==> src/rtl/baud_pkg.sv <==
// baud_pkg: shared widths and 50 MHz / 16x divisor presets for the fractional baud generator
package baud_pkg;
  localparam int BAUD_DIV_W = 16;
  localparam int BAUD_FRAC_W = 4;
  localparam int BAUD_OSR = 16;
  localparam int BAUD_9600_DIV = 325;
  localparam int BAUD_9600_FRAC = 8;
  localparam int BAUD_115200_DIV = 27;
  localparam int BAUD_115200_FRAC = 2;
endpackage

==> src/rtl/baud_osr_counter.sv <==
// baud_osr_counter: tick index within a bit, with bit-boundary and mid-bit strobes
module baud_osr_counter
  import baud_pkg::*;
#(
  parameter int OSR = BAUD_OSR
) (
  input  logic                   clk,
  input  logic                   rst,
  input  logic                   en,
  input  logic                   resync,
  input  logic                   tick,
  output logic [$clog2(OSR)-1:0] osr_cnt,
  output logic                   bit_tick,
  output logic                   mid_tick
);
  localparam int OSR_W = $clog2(OSR);
  logic [OSR_W-1:0] osr_d, osr_q;
  logic adv;
  always_comb begin
    adv = tick && en && !resync;
    osr_d = resync ? '0 : adv ? osr_q + OSR_W'(1) : osr_q;
    bit_tick = adv && osr_q == OSR_W'(OSR - 1);
    mid_tick = adv && osr_q == OSR_W'(OSR / 2 - 1);
  end
  always_ff @(posedge clk) begin
    if (rst) osr_q <= '0;
    else osr_q <= osr_d;
  end
  assign osr_cnt = osr_q;
endmodule

==> src/rtl/baud_gen_frac.sv <==
// baud_gen_frac: fractional UART baud generator with shadowed divisor and phase resync
module baud_gen_frac
  import baud_pkg::*;
#(
  parameter int DIV_W = BAUD_DIV_W,
  parameter int FRAC_W = BAUD_FRAC_W,
  parameter int OSR = BAUD_OSR,
  parameter int DEF_DIV = BAUD_9600_DIV,
  parameter int DEF_FRAC = BAUD_9600_FRAC
) (
  input  logic                   clk_50MHz,
  input  logic                   reset,
  input  logic                   en,
  input  logic                   resync,
  input  logic                   cfg_we,
  input  logic [DIV_W-1:0]       cfg_div,
  input  logic [FRAC_W-1:0]      cfg_frac,
  output logic                   cfg_pending,
  output logic                   cfg_err,
  output logic                   tick,
  output logic                   bit_tick,
  output logic                   mid_tick,
  output logic [$clog2(OSR)-1:0] osr_cnt
);
  logic [DIV_W:0] cnt_d, cnt_q, last_cnt;
  logic [FRAC_W-1:0] acc_d, acc_q, frac_a_d, frac_a_q, frac_s_d, frac_s_q;
  logic [DIV_W-1:0] div_a_d, div_a_q, div_s_d, div_s_q;
  logic [FRAC_W:0] acc_sum;
  logic extra_d, extra_q, pend_d, pend_q, err_d, err_q, cfg_ok, apply;
  // Period is div_a + extra, so the last count is div_a - 1 unless lengthened.
  always_comb begin
    last_cnt = {1'b0, div_a_q} - (DIV_W + 1)'(!extra_q);
    tick = en && !resync && !reset && cnt_q == last_cnt;
    acc_sum = {1'b0, acc_q} + {1'b0, frac_a_q};
    cfg_ok = cfg_we && cfg_div >= DIV_W'(2);
    apply = pend_q && (tick || resync);
    cnt_d = (resync || tick) ? '0 : en ? cnt_q + (DIV_W + 1)'(1) : cnt_q;
    acc_d = resync ? '0 : tick ? acc_sum[FRAC_W-1:0] : acc_q;
    extra_d = resync ? 1'b0 : tick ? acc_sum[FRAC_W] : extra_q;
    div_a_d = apply ? div_s_q : div_a_q;
    frac_a_d = apply ? frac_s_q : frac_a_q;
    div_s_d = cfg_ok ? cfg_div : div_s_q;
    frac_s_d = cfg_ok ? cfg_frac : frac_s_q;
    pend_d = cfg_ok || (pend_q && !apply);
    err_d = cfg_we && !cfg_ok;
  end
  always_ff @(posedge clk_50MHz) begin
    if (reset) begin
      cnt_q <= '0;
      acc_q <= '0;
      extra_q <= 1'b0;
      div_a_q <= DIV_W'(DEF_DIV);
      frac_a_q <= FRAC_W'(DEF_FRAC);
      div_s_q <= DIV_W'(DEF_DIV);
      frac_s_q <= FRAC_W'(DEF_FRAC);
      pend_q <= 1'b0;
      err_q <= 1'b0;
    end else begin
      cnt_q <= cnt_d;
      acc_q <= acc_d;
      extra_q <= extra_d;
      div_a_q <= div_a_d;
      frac_a_q <= frac_a_d;
      div_s_q <= div_s_d;
      frac_s_q <= frac_s_d;
      pend_q <= pend_d;
      err_q <= err_d;
    end
  end
  assign cfg_pending = pend_q;
  assign cfg_err = err_q;
  baud_osr_counter #(.OSR(OSR)) u_osr (
    .clk(clk_50MHz),
    .rst(reset),
    .en(en),
    .resync(resync),
    .tick(tick),
    .osr_cnt(osr_cnt),
    .bit_tick(bit_tick),
    .mid_tick(mid_tick)
  );
endmodule
==> config.mk <==
export PLATFORM = asap7
export DESIGN_NAME = baud_gen_frac
export DESIGN_NICKNAME = d
export VERILOG_FILES = /design/src/rtl/baud_pkg.sv /design/src/rtl/baud_osr_counter.sv /design/src/rtl/baud_gen_frac.sv
export SDC_FILE = /design/constraint.sdc
export NUM_CORES = 1
export LEC_CHECK = 0
export BUFFER_PORTS_ARGS = -buffer_cell BUFx4_ASAP7_75t_R
export CAP_MARGIN = 0
export CORE_UTILIZATION = 55
export CORNER = BC
export CTS_CLUSTER_DIAMETER = 25
export DETAILED_ROUTE_END_ITERATION = 8
export PLACE_DENSITY = 0.76
export SETUP_SLACK_MARGIN = 5.0
export SLEW_MARGIN = 20
export SYNTH_ARGS = -nofsm -noshare
export SYNTH_HDL_FRONTEND = slang
export SYNTH_SLANG_ARGS = --single-unit
==> constraint.sdc <==
# times in ps, capacitances in fF
create_clock -name clk_50MHz -period 270 [get_ports clk_50MHz]
set_clock_uncertainty 15 [all_clocks]
set_input_delay 40.5 -clock clk_50MHz [delete_from_list [all_inputs] [get_ports clk_50MHz]]
set_output_delay 40.5 -clock clk_50MHz [all_outputs]
set_load 2 [all_outputs]
==> asap7_excerpts/config.mk <==
# From asap7/config.mk (excerpt)
# The design's config.mk overrides what is set with ?=.
export DONT_USE_CELLS          = *x1p*_ASAP7* *xp*_ASAP7*
export DONT_USE_CELLS          += SDF* ICG*
export IO_PLACER_H             ?= M4
export IO_PLACER_V             ?= M5
export PLACE_DENSITY ?= 0.60
export MIN_ROUTING_LAYER       ?= M2
export MIN_CLK_ROUTING_LAYER   ?= M4
export MAX_ROUTING_LAYER       ?= M7
==> asap7_excerpts/tech.lef <==
# From asap7/lef/asap7_tech_1x_201209.lef (excerpt)
LAYER M1
  TYPE ROUTING ;
  DIRECTION VERTICAL ;
  PITCH 0.036 ;
  WIDTH 0.018 ;
END M1
LAYER M2
  TYPE ROUTING ;
  DIRECTION HORIZONTAL ;
  WIDTH 0.018 ;
  PITCH 0.045 0.036 ;
END M2
LAYER M3
  TYPE ROUTING ;
  DIRECTION VERTICAL ;
  PITCH 0.036 ;
  WIDTH 0.018 ;
END M3
LAYER M4
  TYPE ROUTING ;
  DIRECTION HORIZONTAL ;
  PITCH 0.048 ;
  WIDTH 0.024 ;
END M4
LAYER M5
  TYPE ROUTING ;
  DIRECTION VERTICAL ;
  PITCH 0.048 ;
  WIDTH 0.024 ;
END M5
LAYER M6
  TYPE ROUTING ;
  DIRECTION HORIZONTAL ;
  PITCH 0.064 ;
  WIDTH 0.032 ;
END M6
LAYER M7
  TYPE ROUTING ;
  DIRECTION VERTICAL ;
  PITCH 0.064 ;
  WIDTH 0.032 ;
  TYPE ROUTING ;
  DIRECTION VERTICAL ;
END M7
# From asap7/lef/asap7sc7p5t_28_R_1x_220121a.lef (excerpt)
SITE asap7sc7p5t
  CLASS CORE ;
  SIZE 0.054 BY 0.270 ;
END asap7sc7p5t
==> asap7_excerpts/setRC.tcl <==
# From asap7/setRC.tcl (excerpt)
# Resistance in kohm and capacitance in fF, per um of wire. Final timing uses extracted values instead.
set_layer_rc -layer M2 -resistance 4.62311E-02 -capacitance 1.84542E-01
set_layer_rc -layer M3 -resistance 3.63251E-02 -capacitance 1.53955E-01
set_layer_rc -layer M4 -resistance 2.03083E-02 -capacitance 1.89434E-01
set_layer_rc -layer M5 -resistance 1.93005E-02 -capacitance 1.71593E-01
set_layer_rc -layer M6 -resistance 1.18619E-02 -capacitance 1.76146E-01
set_layer_rc -layer M7 -resistance 1.25311E-02 -capacitance 1.47030E-01
set_wire_rc -signal -resistance 3.23151E-02 -capacitance 1.73323E-01
set_wire_rc -clock -resistance 5.13971E-02 -capacitance 1.44549E-01
==> asap7_excerpts/cells.lib <==
/* Excerpt of the cell library that the flow read, with its values unchanged. Cells: for some kinds
   of gate, the type with the most instances after synthesis of the first run. Some cells of the
   worst setup path after layout of the first run are included. Some of that path's arcs have their
   delay table, with only the index points near the path's slews and loads. Of an arc's conditions,
   only those that set its delay on the path are kept. Further tables are examples, with their first
   few index points only. All files have the units and conditions of the first. Everything else is
   left out. */
/* asap7/lib/NLDM/asap7sc7p5t_AO_RVT_FF_nldm_211120.lib.gz */
library (asap7sc7p5t_AO_RVT_FF_nldm_211120) {
  delay_model : table_lookup;
  capacitive_load_unit (1,ff);
  leakage_power_unit : "1pW";
  time_unit : "1ps";
  voltage_unit : "1V";
  nom_temperature : 0;
  nom_voltage : 0.77;
  operating_conditions (PVT_0P77V_0C) {
    process : 1;
    temperature : 0;
    voltage : 0.77;
  }
  lu_table_template (delay_template_7x7_x1) {
    variable_1 : input_net_transition;
    variable_2 : total_output_net_capacitance;
  }
  cell (AOI211x1_ASAP7_75t_R) {
    area : 0.17496;
    pin (Y) {
      direction : output;
      function : "(!A1 * !B * !C) + (!A2 * !B * !C)";
      max_capacitance : 46.08;
      timing () {
        related_pin : "B";
        timing_sense : negative_unate;
        timing_type : combinational;
        when : "(!A1 * A2 * !C)";
        cell_rise (delay_template_7x7_x1) {
          index_1 ("10, 20");
          index_2 ("0.72, 1.44");
          values ( \
            "10.4852, 13.2972", \
            "12.3582, 15.5187" \
          );
        }
      }
    }
    pin (A1) {
      direction : input;
      capacitance : 0.91577;
    }
    pin (A2) {
      direction : input;
      capacitance : 0.997;
    }
    pin (B) {
      direction : input;
      capacitance : 0.975073;
    }
    pin (C) {
      direction : input;
      capacitance : 1.05968;
    }
  }
}
/* asap7/lib/NLDM/asap7sc7p5t_INVBUF_RVT_FF_nldm_220122.lib.gz */
library (asap7sc7p5t_INVBUF_RVT_FF_nldm_211120) {
  lu_table_template (delay_template_7x7_x1) {
    variable_1 : input_net_transition;
    variable_2 : total_output_net_capacitance;
  }
  cell (BUFx4f_ASAP7_75t_R) {
    area : 0.11664;
    pin (Y) {
      direction : output;
      function : "A";
      max_capacitance : 184.32;
      timing () {
        related_pin : "A";
        timing_sense : positive_unate;
        timing_type : combinational;
        cell_rise (delay_template_7x7_x1) {
          index_1 ("5, 10, 20");
          index_2 ("2.88, 5.76, 11.52");
          values ( \
            "12.3425, 14.6753, 18.7598", \
            "13.8758, 16.171, 20.2855", \
            "16.5135, 18.815, 22.9114" \
          );
        }
      }
    }
    pin (A) {
      direction : input;
      capacitance : 1.08995;
    }
  }
  cell (INVx1_ASAP7_75t_R) {
    area : 0.04374;
    leakage_power () {
      value : 32.6162;
    }
    pin (Y) {
      direction : output;
      function : "!A";
      max_capacitance : 46.08;
    }
    pin (A) {
      direction : input;
      capacitance : 0.683716;
    }
  }
}
/* asap7/lib/NLDM/asap7sc7p5t_OA_RVT_FF_nldm_211120.lib.gz */
library (asap7sc7p5t_OA_RVT_FF_nldm_211120) {
  cell (OA211x2_ASAP7_75t_R) {
    area : 0.11664;
    leakage_power () {
      value : 109.87;
    }
    pin (Y) {
      direction : output;
      function : "(A1 * B * C) + (A2 * B * C)";
      max_capacitance : 92.16;
    }
    pin (A1) {
      direction : input;
      capacitance : 0.541166;
    }
    pin (A2) {
      direction : input;
      capacitance : 0.570419;
    }
    pin (B) {
      direction : input;
      capacitance : 0.437017;
    }
    pin (C) {
      direction : input;
      capacitance : 0.447261;
    }
  }
}
/* asap7/lib/NLDM/asap7sc7p5t_SIMPLE_RVT_FF_nldm_211120.lib.gz */
library (asap7sc7p5t_SIMPLE_RVT_FF_nldm_250407) {
  lu_table_template (delay_template_7x7) {
    variable_1 : input_net_transition;
    variable_2 : total_output_net_capacitance;
  }
  cell (AND5x1_ASAP7_75t_R) {
    area : 0.11664;
    pin (Y) {
      direction : output;
      function : "(A * B * C * D * E)";
      max_capacitance : 368.64;
      timing () {
        related_pin : "A";
        timing_sense : positive_unate;
        timing_type : combinational;
        cell_rise (delay_template_7x7) {
          index_1 ("10, 20, 40, 80");
          index_2 ("5.76, 11.52, 23.04");
          values ( \
            "39.8409, 55.7626, 86.2516", \
            "42.3615, 58.2987, 88.7789", \
            "46.6316, 62.6199, 93.1174", \
            "52.1097, 68.4059, 99.1352" \
          );
        }
      }
    }
    pin (A) {
      direction : input;
      capacitance : 0.565781;
    }
    pin (B) {
      direction : input;
      capacitance : 0.521039;
    }
    pin (C) {
      direction : input;
      capacitance : 0.519626;
    }
    pin (D) {
      direction : input;
      capacitance : 0.519304;
    }
    pin (E) {
      direction : input;
      capacitance : 0.560405;
    }
  }
  cell (AND5x2_ASAP7_75t_R) {
    area : 0.2916;
    pin (Y) {
      direction : output;
      function : "(A * B * C * D * E)";
      max_capacitance : 368.64;
      timing () {
        related_pin : "D";
        timing_sense : positive_unate;
        timing_type : combinational;
        cell_rise (delay_template_7x7) {
          index_1 ("20, 40");
          index_2 ("5.76, 11.52");
          values ( \
            "38.3119, 47.3859", \
            "40.7251, 49.857" \
          );
        }
      }
    }
    pin (A) {
      direction : input;
      capacitance : 1.08663;
    }
    pin (B) {
      direction : input;
      capacitance : 1.0386;
    }
    pin (C) {
      direction : input;
      capacitance : 1.07039;
    }
    pin (D) {
      direction : input;
      capacitance : 1.03709;
    }
    pin (E) {
      direction : input;
      capacitance : 1.02537;
    }
  }
  cell (NAND2x1_ASAP7_75t_R) {
    area : 0.08748;
    cell_leakage_power : 73.0228;
    leakage_power () {
      value : 73.0228;
    }
    pin (Y) {
      direction : output;
      function : "(!A) + (!B)";
      max_capacitance : 46.08;
    }
    pin (A) {
      direction : input;
      capacitance : 1.07898;
    }
    pin (B) {
      direction : input;
      capacitance : 1.08055;
    }
  }
  cell (XNOR2x2_ASAP7_75t_R) {
    area : 0.16038;
    pin (Y) {
      direction : output;
      function : "(A * B) + (!A * !B)";
      max_capacitance : 92.16;
      timing () {
        related_pin : "B";
        timing_sense : negative_unate;
        timing_type : combinational;
        when : "!A";
        cell_fall (delay_template_7x7) {
          index_1 ("10, 20, 40");
          index_2 ("1.44, 2.88, 5.76");
          values ( \
            "25.7601, 28.3497, 32.6001", \
            "27.6704, 30.2613, 34.5213", \
            "30.3133, 32.8804, 37.1038" \
          );
        }
      }
    }
    pin (A) {
      direction : input;
      capacitance : 1.08224;
    }
    pin (B) {
      direction : input;
      capacitance : 1.01434;
    }
  }
}
/* asap7/lib/NLDM/asap7sc7p5t_SEQ_RVT_FF_nldm_220123.lib */
library (asap7sc7p5t_SEQ_RVT_FF_nldm_220123) {
  lu_table_template (delay_template_7x7) {
    variable_1 : input_net_transition;
    variable_2 : total_output_net_capacitance;
  }
  power_lut_template (passive_power_template_7x1) {
    variable_1 : input_transition_time;
  }
  cell (DFFHQNx1_ASAP7_75t_R) {
    area : 0.2916;
    leakage_power () {
      value : 150.698;
    }
    pin (QN) {
      direction : output;
      function : "IQN";
      max_capacitance : 46.08;
      timing () {
        related_pin : "CLK";
        timing_sense : non_unate;
        timing_type : rising_edge;
        cell_rise (delay_template_7x7) {
          index_1 ("20, 40");
          index_2 ("1.44, 2.88, 5.76");
          values ( \
            "41.225, 46.6707, 55.7888", \
            "44.9369, 50.3807, 59.4977" \
          );
        }
      }
    }
    pin (CLK) {
      direction : input;
      capacitance : 0.52201;
      internal_power () {
        when : "(!D * !QN)";
        fall_power (passive_power_template_7x1) {
          index_1 ("5, 10, 20");
          values ( \
            "0.729938, 0.724046, 0.718802" \
          );
        }
      }
    }
    pin (D) {
      direction : input;
      capacitance : 0.62135;
    }
    ff (IQN,IQNN) {
      clocked_on : "CLK";
      next_state : "!D";
    }
  }
}
# ---- Use of the excerpt's cells after synthesis of the first run
# cell_type n area_um2
set synth_cells_by_type {}
lappend synth_cells_by_type {DFFHQNx1 68 19.829}
lappend synth_cells_by_type {INVx1 59 2.581}
lappend synth_cells_by_type {OA211x2 35 4.082}
lappend synth_cells_by_type {NAND2x1 31 2.712}
lappend synth_cells_by_type {XNOR2x2 18 2.887}
lappend synth_cells_by_type {AND5x1 8 0.933}
lappend synth_cells_by_type {AND5x2 4 1.166}
lappend synth_cells_by_type {AOI211x1 4 0.700}
lappend synth_cells_by_type {BUFx4f 2 0.233}
lappend synth_cells_by_type {{other types (27)} 228 24.319}
lappend synth_cells_by_type {{all cells} 457 59.443}

# ---- Slew, load and delay along the final worst setup path of the first run
# Loads are pin plus wire capacitance. Wire resistance can move a delay away from a plain table lookup.
dict set report layout_launch {
  kind {flip-flop to output port}
  launch_clk_at_ps 48.3
}
# cell_type pins edges wire_delay_in_ps in_slew_ps load_fF cell_delay_ps
set layout_arcs {}
lappend layout_arcs {DFFHQNx1 CLK->QN rise->rise 0.0 29.4 1.73 44.0}
lappend layout_arcs {AND4x2 D->Y rise->rise 0.2 19.2 6.30 37.0}
lappend layout_arcs {AND5x2 D->Y rise->rise 0.7 27.3 1.18 32.0}
lappend layout_arcs {XNOR2x2 B->Y rise->fall 0.1 11.6 1.96 26.9}
lappend layout_arcs {AOI211x1 B->Y fall->rise 0.2 10.0 0.84 11.0}
lappend layout_arcs {AND4x1 A->Y rise->rise 0.1 14.7 0.95 22.3}
lappend layout_arcs {AND4x1 A->Y rise->rise 0.1 11.7 2.71 27.6}
lappend layout_arcs {AND5x1 A->Y rise->rise 0.4 22.4 1.30 30.5}
lappend layout_arcs {BUFx4f A->Y rise->rise 0.1 15.4 2.36 14.8}
dict set report layout_capture {
  arrival_ps 296.7
  required_ps 214.5
  path_slack_ps -82.2
}

==> summary.txt, run 1 <==
Route
  • Vias: 4730
  • DR WL/cell: 1.911 um
  • M4 WL: 114 um
  • Routed Antenna Nets: 0
  • Wl on M2: 467 um
  • M3 wire length: 652 um
  • Vias per cell: 7.156
  • Residual DRC: 0
  • DRT iter0 DRCs: 192
  • Drt first pass iters: 4
  • DRT Wirelength: 1.263 mm

Synthesis
  • Fraction of synthesis flops using an asynchronous set or reset pin: 0%
  • Syn Nets: 485
  • Register area share after synthesis: 33.36%
  • Top cells by area, synth: DFFHQNx1 (33%), OA211x2 (6.9%), AO221x1 (4.9%)
  • Most frequent cell after synthesis: DFFHQNx1
  • Yosys cell types: 36
  • Top cell type's share of synthesized area: 33.36%
  • #FFs+latches synth: 68
  • Post-synth top cells: DFFHQNx1 (68), INVx1 (59), OA211x2 (35)
  • Most area-hungry cell type in the Yosys netlist: DFFHQNx1
  • Syn Std Cell Area: 59.44 sq um
  • Top_reg_cell synth: DFFHQNx1
  • Mapped Cells: 457
  • Syn avg cell area: 0.1301 sq um
  • Warnings from Yosys: 1

Clock network
  • Clock tree from TritonCTS: built
  • Clock latency at the later pin of the worst-skew pair: 48 ps
  • Cts bufs inserted: 9
  • H-tree depth: 3
  • Clock root buffer: BUFx2
  • Clock slew at reported path FFs: 29 ps
  • Sink Count: 68
  • CTS Buffer Depth: 2

Timing
  • Fmax achieved: 2839 MHz
  • Unrepaired setup endpoints after global routing: yes
  • Max_slew headroom: 84.37%
  • Fin crit period: 352.2 ps
  • Worst setup margin: -82.19 ps
  • Final TNS setup: -1962 ps
  • Final Hold Viols: 0
  • Final Max Tran Viols: 0
  • Final setup violating endpoints: 50
  • Final Cycle Share: 130.4%
  • Worst Max-Slew Pin Slew: 50.01 ps

Cells and area
  • Util after Layout: 71.04%
  • Area occupied by multi-input gates: 34.39 sq um
  • P&R area growth vs syn: 27.13%
  • Nets: 608
  • Layout cell share with drive strength beyond 1: 45.13%
  • Register area: 19.83 sq um
  • Diode count: 0
  • # fillers: 502

GRT
  • First-pass GRT wire length: 2.058 mm
  • Global routing usage on M2: 23.30%
  • GRT Max-Usage Layer: M2
  • M4 usage: 2.895%
  • GRT Overall Usage: 10.30%
  • M3 Resource Use GR: 21.58%
  • Vias in the first global route: 4348
  • Grt total ovfl: 0
  • Largest net degree at the start of global routing: 26

Floorplanning
  • Initial Util: 55.88%
  • IO Pins: 34
  • Die area: 153.7 sq um
  • Die Wd: 12.40 um
  • Rows: 38
  • Total core area: 106.4 sq um
  • Die H: 12.40 um

Critical path
  • Critical path required time: 215 ps
  • Setup CP Type: reg2out
  • Critical path arrival: 297 ps
  • Crit Path Max Fanout: 6
  • R2R Setup Slk: -44 ps
  • Startpoint types: register
  • Critical Path End Type: output pin

Worst hold path
  • Worst min-delay path class: in2reg

Placed design
  • Input/output buffers: 33
  • Dpl hpwl: 900.4 um
  • RD Place Congestion: 0.6089

Pwr
  • P per Cell Area: 11770 nW/um^2
  • Static Leak: 55.04 nW
  • Worst vdd ir: 8987 uV

Status
  • Status: complete, but fails checks
  • Failing checks: setup timing

Job
  • Max Cap Viol: 0
==> per-layer routing <==
| layer | share of wire [%] | vias to the layer above |
|---|---|---|
| M1 | - | 1875 |
| M2 | 37 | 2555 |
| M3 | 52 | 260 |
| M4 | 9.0 | 40 |
| M5 | 2.2 | 0 |
| M6 | 0 | 0 |
| M7 | 0 | - |
==> placed cells by master (no fill, tap or decap), types with 23 or more instances in the layout <==
cell	n
BUFx4	30
OA211x2	35
DFFHQNx1	68
INVx1	59
NAND2x1	31
BUFx2	26
AO21x1	30
AND4x1	23
BUFx3	81
==> kinds of logic (layout without fill, tap and decap cells) <==
| group | after synthesis | in the layout | share of synthesized area, % |
|---|---|---|---|
| buffers and inverters | 96 | 224 | 9.762 |
| AND/OR/NAND/NOR | 143 | 143 | 24.55 |
| AO/OA/AOI/OAI | 115 | 115 | 22.64 |
| flip-flops | 68 | 68 | 33.36 |
| XOR/XNOR | 32 | 32 | 8.658 |
| adder cells (fa/ha/maj) | 3 | 3 | 1.030 |
==> through the flow <==
step / total power, mW / setup slack (ps) / instance area, sq um / hold WS, ps / cells
after floorplan: 0.5231 / -42.69 / 60.04 / 26.38 / 457
after detailed placement: 0.5662 / -31.12 / 69.82 / 28.91 / 612
final: 0.8894 / -82.19 / 75.57 / 8.837 / 661
after global placement: 0.5643 / -28.00 / 69.82 / 27.80 / 612
after global routing: 0.9102 / -91.84 / 75.57 / 5.226 / 661
after CTS: 0.8888 / -81.72 / 74.80 / 0.1862 / 656
==> critical path, stage by stage (launching register included) <==
cell and delay, ps:
DFFHQNx1 44, AND4x2 37, AND5x2 32, XNOR2x2 27, AOI211x1 11, AND4x1 22
AND4x1 28, AND5x1 30, BUFx4f 15
==> path summary, 6_finish.rpt <==
path,cells after the start,start,endpoint
max reg2reg,13,div_a_q[2],cnt_q[3]
min reg2reg,1,u_osr.osr_cnt[1],u_osr.osr_cnt[1]
min,3,cfg_div[0],div_s_q[0]
max,8,div_a_q[8],bit_tick
==> final cells by class <==
type | instances | share of cell area, %
multi-input cells | 293 | 45.51
clock inverters | 3 | 0.3280
well taps | 76 | 2.933
clock buffers | 13 | 2.431
inverters | 59 | 3.415
flip-flops and latches | 68 | 26.24
repair buffers | 149 | 19.14
==> power by group <==
part / switching [mW] / internal [mW]
Sequential: 0.00737 / 0.393
Combinational: 0.0709 / 0.0884
Clock: 0.150 / 0.180
Total: 0.228 / 0.661
==> state kept, by name (all words and copies together) (netlist names) <==
signal	count
extra_q	1
frac_a_q	4
acc_q	4
cfg_pending	1
frac_s_q	4
cfg_err	1
cnt_q	17
u_osr.osr_cnt	4
div_a_q	16
div_s_q	16
==> repair_timing <==
item | in CTS | in global routing
setup endpoints to repair | 50 | 50
pin swaps | 15 | 21
resized for setup | 26 | 3
setup buffers | 11 | 3
hold buffers | 14 | 2
gates cloned | 4 | 0
hold endpoints to repair | 14 | 2
(Power assumes the default switching activity.)
==> inputs of run 2 (changes only) <==
--- a/config.mk
+++ b/config.mk
@@ -5,15 +5,17 @@
 export SDC_FILE = /design/constraint.sdc
 export NUM_CORES = 1
 export LEC_CHECK = 0
-export BUFFER_PORTS_ARGS = -buffer_cell BUFx4_ASAP7_75t_R
+export BUFFER_PORTS_ARGS = -buffer_cell BUFx2_ASAP7_75t_R
 export CAP_MARGIN = 0
-export CORE_UTILIZATION = 55
+export CORE_UTILIZATION = 60
 export CORNER = BC
 export CTS_CLUSTER_DIAMETER = 25
 export DETAILED_ROUTE_END_ITERATION = 8
-export PLACE_DENSITY = 0.76
+export PLACE_DENSITY = 0.78
 export SETUP_SLACK_MARGIN = 5.0
 export SLEW_MARGIN = 20
 export SYNTH_ARGS = -nofsm -noshare
 export SYNTH_HDL_FRONTEND = slang
+export SYNTH_HIERARCHICAL = 1
+export SYNTH_MINIMUM_KEEP_SIZE = 0
 export SYNTH_SLANG_ARGS = --single-unit
==> constraint.sdc (replaced) <==
# times in ps, capacitances in fF
create_clock -name clk_50MHz -period 445 [get_ports clk_50MHz]
set_clock_uncertainty 15 [all_clocks]
set_input_delay 66.75 -clock clk_50MHz [delete_from_list [all_inputs] [get_ports clk_50MHz]]
set_output_delay 66.75 -clock clk_50MHz [all_outputs]
set_load 2 [all_outputs]
==> run 2 against run 1 <==
Effect of this change:
- the flow now finishes without violations
- critical endpoint is now mid_tick
- sequential share of layout area is 4.0 points higher
- non-clock buffer count is 100 lower
- core utilization is 3.1 points lower
- flip-flop and latch count stayed put
==> summary.txt, run 2 <==
Status
  • Status: complete, no violations (was complete, but fails checks)

Critical path
  • Worst reg2reg startpoint: div_a_q[0] (was div_a_q[2])
  • Slowest CP cell: DFFHQNx2 (was DFFHQNx1)
  • Critical path arrival: 347 ps (was 297 ps)
  • CP peak stage delay: 53 ps (was 44 ps)
  • Critical path origin: div_a_q[0] (was div_a_q[8])
  • Setup CP Type: reg2out (unchanged)
  • Worst Reg-to-Reg Cells: 7 (was 13)
  • Critical Path End Type: output pin (unchanged)
  • Startpoint types: register (unchanged)
  • CP cell instances: AND4x2 > AND4x2 > NAND2x1 > XOR2x2 > AND5x1 > AND3x1 > NAND2x1 > OR5x1 > NOR2x1 > BUFx2 (was AND4x2 > AND5x2 > XNOR2x2 > AOI211x1 > AND4x1 > AND4x1 > AND5x1 > BUFx4f)
  • Crit Path Max Fanout: 7 (was 6)
  • Critical path required time: 363 ps (was 215 ps)

Clock network
  • Clock tree from TritonCTS: built (unchanged)
  • Sink Count: 68 (unchanged)
  • Hold Buf Count CTS: 0 (was 14)
  • Clock latency at the later pin of the worst-skew pair: 47 ps (was 48 ps)
  • H-tree depth: 3 (unchanged)
  • Clock root buffer: BUFx2 (unchanged)
  • Cts bufs inserted: 9 (unchanged)
  • Clock slew at reported path FFs: 27 ps (was 29 ps)
  • CTS Buffer Depth: 2 (unchanged)

Synthesis
  • Top cells by area, synth: DFFHQNx1 (33%), OA211x2 (8.3%), XNOR2x2 (6.4%) (was DFFHQNx1 (33%), OA211x2 (6.9%), AO221x1 (4.9%))
  • Yosys cell types: 43 (was 36)
  • Most frequent cell after synthesis: DFFHQNx1 (unchanged)
  • Fraction of synthesis flops using an asynchronous set or reset pin: 0% (unchanged)
  • Warnings from Yosys: 33 (was 1)
  • Top cell type's share of synthesized area: 32.83% (was 33.36%)
  • Post-synth top cells: DFFHQNx1 (68), INVx1 (43), OA211x2 (43) (was DFFHQNx1 (68), INVx1 (59), OA211x2 (35))
  • Mapped Cells: 450 (was 457)
  • Syn Std Cell Area: 60.39 sq um (was 59.44 sq um)
  • Register area share after synthesis: 32.83% (was 33.36%)
  • Syn avg cell area: 0.1342 sq um (was 0.1301 sq um)
  • Top_reg_cell synth: DFFHQNx1 (unchanged)
  • Most area-hungry cell type in the Yosys netlist: DFFHQNx1 (unchanged)
  • #FFs+latches synth: 68 (unchanged)
  • Syn Nets: 478 (was 485)

Placed design
  • Pre-CTS setup slack: 47.95 ps (was -31.12 ps)
  • RD Place Congestion: 0.5932 (was 0.6089)
  • Input/output buffers: 33 (unchanged)
  • Placed Cells: 530 (was 612)
  • Dpl hpwl: 756.4 um (was 900.4 um)

Route
  • Vias: 4122 (was 4730)
  • Drt first pass iters: 4 (unchanged)
  • DRT iter0 DRCs: 101 (was 192)
  • DRT Wirelength: 1.061 mm (was 1.263 mm)
  • Residual DRC: 0 (unchanged)
  • Routed Antenna Nets: 0 (unchanged)
  • Vias per cell: 7.387 (was 7.156)
  • DR WL/cell: 1.901 um (was 1.911 um)

Floorplanning
  • Rows: 36 (was 38)
  • Die Wd: 12.03 um (was 12.40 um)
  • Die H: 12.03 um (was 12.40 um)
  • Initial Util: 62.19% (was 55.88%)
  • IO Pins: 34 (unchanged)
  • Die area: 144.8 sq um (was 153.7 sq um)
  • Total core area: 97.10 sq um (was 106.4 sq um)

Timing
  • Final Hold Viols: 0 (unchanged)
  • Worst setup margin: 16.28 ps (was -82.19 ps)
  • Fin crit period: 428.7 ps
  • Final Cycle Share: 96.34%
  • Fmax achieved: 2333 MHz
  • Worst Max-Slew Pin Slew: 91.78 ps (was 50.01 ps)
  • Max_slew headroom: 71.32% (was 84.37%)
  • Unrepaired setup endpoints after global routing: no (was yes)
  • Worst hold slack: 12.86 ps (was 8.837 ps)
  • Final TNS setup: 0 ps (was -1962 ps)
  • Final Max Tran Viols: 0 (unchanged)
  • Final setup violating endpoints: 0 (was 50)

Worst hold path
  • Hold path depth: 2 (was 3)
  • Min-delay src: cfg_we (was cfg_div[0])
  • Worst min-delay path class: in2reg (unchanged)

Cells and area
  • Nets: 509 (was 608)
  • Layout cell share with drive strength beyond 1: 42.39% (was 45.13%)
  • Non-filler cells, final: 558 (was 661)
  • Most flop-heavy register: cnt_q (unchanged)
  • Util after Layout: 67.93% (was 71.04%)
  • Max FFs per register: 17 (unchanged)
  • Most common cell after layout, fill and taps aside: DFFHQNx1 (was BUFx3)
  • Diode count: 0 (unchanged)
  • Most frequent cells in the layout: DFFHQNx1 (60), INVx1 (43), OA211x2 (43), BUFx2 (43), NAND2x1 (36) (was BUFx3 (81), DFFHQNx1 (68), INVx1 (59), OA211x2 (35), NAND2x1 (31))
  • P&R area growth vs syn: 9.223% (was 27.13%)
  • Top flop regs: cnt_q x17, div_a_q x16, div_s_q x16 (unchanged)

GRT
  • First-pass GRT wire length: 1.752 mm (was 2.058 mm)
  • GRT Overall Usage: 9.002% (was 10.30%)
  • Largest net degree at the start of global routing: 42 (was 26)
  • Grt total ovfl: 0 (unchanged)
  • Vias in the first global route: 3927 (was 4348)

Pwr
  • Static Leak: 42.92 nW (was 55.04 nW)
  • Worst vdd ir: 4275 uV (was 8987 uV)
  • P per Cell Area: 7580 nW/um^2 (was 11770 nW/um^2)

Job
  • Max Cap Viol: 0 (unchanged)
-- run 2: changes by cell type in the layout (fill, tap and decap cells not counted), moves of 10 or more --
cell    delta
BUFx3     -66
BUFx4     -30
AO21x1    -21
BUFx6f    -19
NOR2x1    +19
BUFx2     +17
INVx1     -16
AND4x1    -12
AND2x2    +10
-- run 2: cells by family (layout without fill, tap and decap cells) --
family,after synthesis,after routing,synth area share [%]
DFF,68,68,32.83
AOI/OAI and AO/OA,100,100,22.04
and+or+nand+nor,167,168,26.32
adders and majority gates,3,3,1.014
buffers and inverters,74,109,7.677
xor gates and xnor gates,38,38,10.12
-- run 2: path summary, 6_finish.rpt --
check                     endpoint  slack [ps]
hold reg to reg   u_osr/osr_cnt[3]          26
setup reg to reg          cnt_q[5]         120
setup / recovery          mid_tick          16
hold / removal             cfg_err          13
-- run 2: area by class of cell --
cell class	instances	area, sq um
Clock buffer	13	1.837
Timing Repair Buffer	49	3.864
Inverter	44	1.939
Fill cell	533	31.14
Clock inverter	3	0.2479
Sequential cell	68	19.95
Multi-Input combinational cell	309	36.03
Tap cell	72	2.100
-- run 2: worst max-delay path: cells and delay by family, from the launching register on --
kind          cells  cell delay (ps)
flops             1               53
buf+inv           1               16
xor+xnor          1               27
simple gates      8              201
-- run 2: timing repair --
| action | 4_1_cts | 5_1_grt |
|---|---|---|
| cloned | 1 | 0 |
| pin swaps | 1 | 3 |
| setup buffers | 2 | 9 |
| resized for setup | 0 | 8 |
| endpoints found under the setup margin | 1 | 1 |
-- run 2: where the power goes --
group          switching (mW)  internal (mW)  leakage, nW
combinational          0.0270         0.0292         30.1
clock                  0.0886          0.109         1.76
sequential            0.00803          0.238         11.0
total                   0.124          0.376         42.9
-- run 2: per-layer routing --
layer | wire length (um) | global-route usage [%] | vias to the layer above
M2 | 412 | 19.72 | 2232
M6 | 0 | 0 | 0
M5 | 27 | 2.778 | 0
M4 | 89 | 3.285 | 29
M1 | - | - | 1649
M3 | 531 | 18.11 | 212
M7 | 0 | 0 | -
-- run 2: stage by stage --
stage | power [mW] | area (sq um)
2_1_floorplan | 0.3005 | 60.39
3_3_place_gp | 0.3087 | 62.64
3_5_place_dp | 0.3092 | 62.64
4_1_cts | 0.4998 | 65.00
5_1_grt | 0.5110 | 65.96
6_report | 0.5000 | 65.96
==> inputs of run 3 (changes only) <==
--- a/config.mk
+++ b/config.mk
@@ -7,12 +7,14 @@
 export LEC_CHECK = 0
 export BUFFER_PORTS_ARGS = -buffer_cell BUFx2_ASAP7_75t_R
 export CAP_MARGIN = 0
+export CORE_ASPECT_RATIO = 1.1
 export CORE_UTILIZATION = 60
 export CORNER = BC
 export CTS_CLUSTER_DIAMETER = 25
 export DETAILED_ROUTE_END_ITERATION = 8
 export PLACE_DENSITY = 0.78
 export SETUP_SLACK_MARGIN = 5.0
+export SKIP_CTS_REPAIR_TIMING = 1
 export SLEW_MARGIN = 20
 export SYNTH_ARGS = -nofsm -noshare
 export SYNTH_HDL_FRONTEND = slang
==> run 3 against run 2 <==
Effect of this change:
- sequential share of layout area up 0.076 points
- first-iteration DRC count up 36%
- maximum frequency up 0.61%
- global-route usage up 0.10 points
- critical endpoint unchanged
- setup slack better by 2.6 ps
- clock-buffer cell count up 1
==> summary.txt, run 3 (synthesis results as in run 2) <==
Status
  • Status: complete, no violations (unchanged)

Timing
  • Final Max Tran Viols: 0 (unchanged)
  • Final Cycle Share: 95.76% (was 96.34%)
  • Worst Max-Slew Pin Slew: 82.56 ps (was 91.78 ps)
  • Unrepaired setup endpoints after global routing: no (unchanged)
  • Max_slew headroom: 74.20% (was 71.32%)
  • Worst setup margin: 18.87 ps (was 16.28 ps)
  • Final TNS setup: 0 ps (unchanged)
  • Final setup violating endpoints: 0 (unchanged)
  • Final Hold Viols: 0 (unchanged)
  • Fin crit period: 426.1 ps (was 428.7 ps)
  • Fmax achieved: 2347 MHz (was 2333 MHz)

GRT
  • Global routing usage on M2: 20.53% (was 19.72%)
  • M4 usage: 2.085% (was 3.285%)
  • GRT Overall Usage: 9.102% (was 9.002%)
  • GRT Max-Usage Layer: M2 (unchanged)
  • Grt total ovfl: 0 (unchanged)
  • M3 Resource Use GR: 18.23% (was 18.11%)
  • Vias in the first global route: 3777 (was 3927)
  • Largest net degree at the start of global routing: 42 (unchanged)
  • First-pass GRT wire length: 1.707 mm (was 1.752 mm)

Critical path
  • Startpoint types: register (unchanged)
  • Setup CP Type: reg2out (unchanged)
  • Critical path required time: 363 ps (about the same)
  • Worst path buffer plus inverter count: 2 (was 1)
  • CP cell instances: AND4x2 > BUFx3 > OR2x2 > AO21x1 > AND5x1 > AND5x1 > AND3x1 > NAND2x1 > OR5x1 > NOR2x1 > BUFx2 (was AND4x2 > AND4x2 > NAND2x1 > XOR2x2 > AND5x1 > AND3x1 > NAND2x1 > OR5x1 > NOR2x1 > BUFx2)
  • Critical path origin: div_a_q[1] (was div_a_q[0])
  • Critical Path End Type: output pin (unchanged)
  • Crit-path most repeated cell: AND5x1
  • CP peak stage delay: 51 ps (was 53 ps)
  • Slowest CP cell: DFFHQNx2 (unchanged)
  • Critical path arrival: 344 ps (was 347 ps)
  • Crit Path Max Fanout: 6 (was 7)
  • Worst reg2reg startpoint: div_a_q[1] (was div_a_q[0])
  • Top delay family on crit path: simple AND/OR/NAND/NOR gates (unchanged)

Route
  • Vias: 4168 (was 4122)
  • M4 WL: 94 um (was 89 um)
  • Vias per cell: 7.390 (was 7.387)
  • M3 wire length: 530 um (was 531 um)
  • DR WL/cell: 1.911 um (was 1.901 um)
  • Wl on M2: 418 um (was 412 um)
  • Routed Antenna Nets: 0 (unchanged)
  • DRT iter0 DRCs: 137 (was 101)
  • DRT Wirelength: 1.078 mm (was 1.061 mm)
  • Drt first pass iters: 4 (unchanged)
  • Residual DRC: 0 (unchanged)

Placed design
  • Cell Area, Placed: 62.72 sq um (was 62.64 sq um)
  • Input/output buffers: 33 (unchanged)
  • Pre-CTS setup slack: 48.96 ps (was 47.95 ps)
  • Dpl hpwl: 757.5 um (was 756.4 um)
  • Placed Cells: 533 (was 530)
  • RD Place Congestion: 0.6103 (was 0.5932)

Clock network
  • Clock tree from TritonCTS: built (unchanged)
  • Sink Count: 68 (unchanged)
  • CTS Buffer Depth: 2 (unchanged)
  • Clock latency at the later pin of the worst-skew pair: 46 ps (was 47 ps)
  • Clock slew at reported path FFs: 26 ps (was 27 ps)
  • Clock root buffer: BUFx2 (unchanged)
  • Cts bufs inserted: 9 (unchanged)
  • H-tree depth: 3 (unchanged)

Floorplanning
  • Die Wd: 11.57 um (was 12.03 um)
  • Die area: 144.8 sq um (about the same)
  • IO Pins: 34 (unchanged)
  • Die H: 12.52 um (was 12.03 um)
  • Total core area: 97.51 sq um (was 97.10 sq um)
  • Initial Util: 61.93% (was 62.19%)
  • Rows: 38 (was 36)

Cells and area
  • Layout cell share with drive strength beyond 1: 42.83% (was 42.39%)
  • Most flop-heavy register: cnt_q (unchanged)
  • Most common cell after layout, fill and taps aside: DFFHQNx1 (unchanged)
  • Non-filler cells, final: 564 (was 558)
  • Nets: 511 (was 509)
  • Most frequent cells in the layout: DFFHQNx1 (59), INVx1 (43), OA211x2 (43), BUFx2 (43), NAND2x1 (36) (was DFFHQNx1 (60), INVx1 (43), OA211x2 (43), BUFx2 (43), NAND2x1 (36))
  • Post-route cell area: 65.84 sq um (was 65.96 sq um)
  • Diode count: 0 (unchanged)
  • Max FFs per register: 17 (unchanged)
  • Top flop regs: cnt_q x17, div_a_q x16, div_s_q x16 (unchanged)
  • P&R area growth vs syn: 9.030% (was 9.223%)

Worst hold path
  • Min-delay src: cfg_we (unchanged)
  • Worst min-delay path class: in2reg (unchanged)

Pwr
  • Worst vdd ir: 2355 uV (was 4275 uV)
  • Static Leak: 42.62 nW (was 42.92 nW)
  • P per Cell Area: 7059 nW/um^2 (was 7580 nW/um^2)
  • Overall power: 0.4648 mW (was 0.5000 mW)

Job
  • Max Cap Viol: 0 (unchanged)
run 3: layer usage:
metal | vias to the layer above | part of all wire, %
M4 | 30 | 8.7
M5 | 0 | 3.2
M3 | 252 | 49
M7 | - | 0
M1 | 1653 | -
M2 | 2233 | 39
M6 | 0 | 0
run 3: path summary, 6_finish.rpt:
path                                         end  slack, ps  depth (start not counted)
worst max register to register          cnt_q[5]        127                          7
worst min-delay path                     cfg_err         14                          2
worst max-delay path                    mid_tick         19                         11
worst min register to register  u_osr/osr_cnt[3]         26                          1
run 3: area by class of cell:
class	count	area [sq um]
Clock buffer	14	1.516
Clock inverter	2	0.1458
Fill cell	482	31.67
Inverter	44	1.939
Multi-Input combinational cell	309	36.03
Sequential cell	68	19.96
Tap cell	76	2.216
Timing Repair Buffer	51	4.039
run 3: stage by stage:
step           hold slack, ps  util, %
6_report                14.00    67.52
5_1_grt                 11.13    67.52
4_1_cts                 12.87    66.03
3_5_place_dp            25.21    64.32
3_3_place_gp            25.94    64.32
2_1_floorplan           23.51        -
run 3: report_power, final:
group          internal [mW]  switching [mW]
logic                 0.0290          0.0273
registers              0.238         0.00799
clock network         0.0779          0.0842
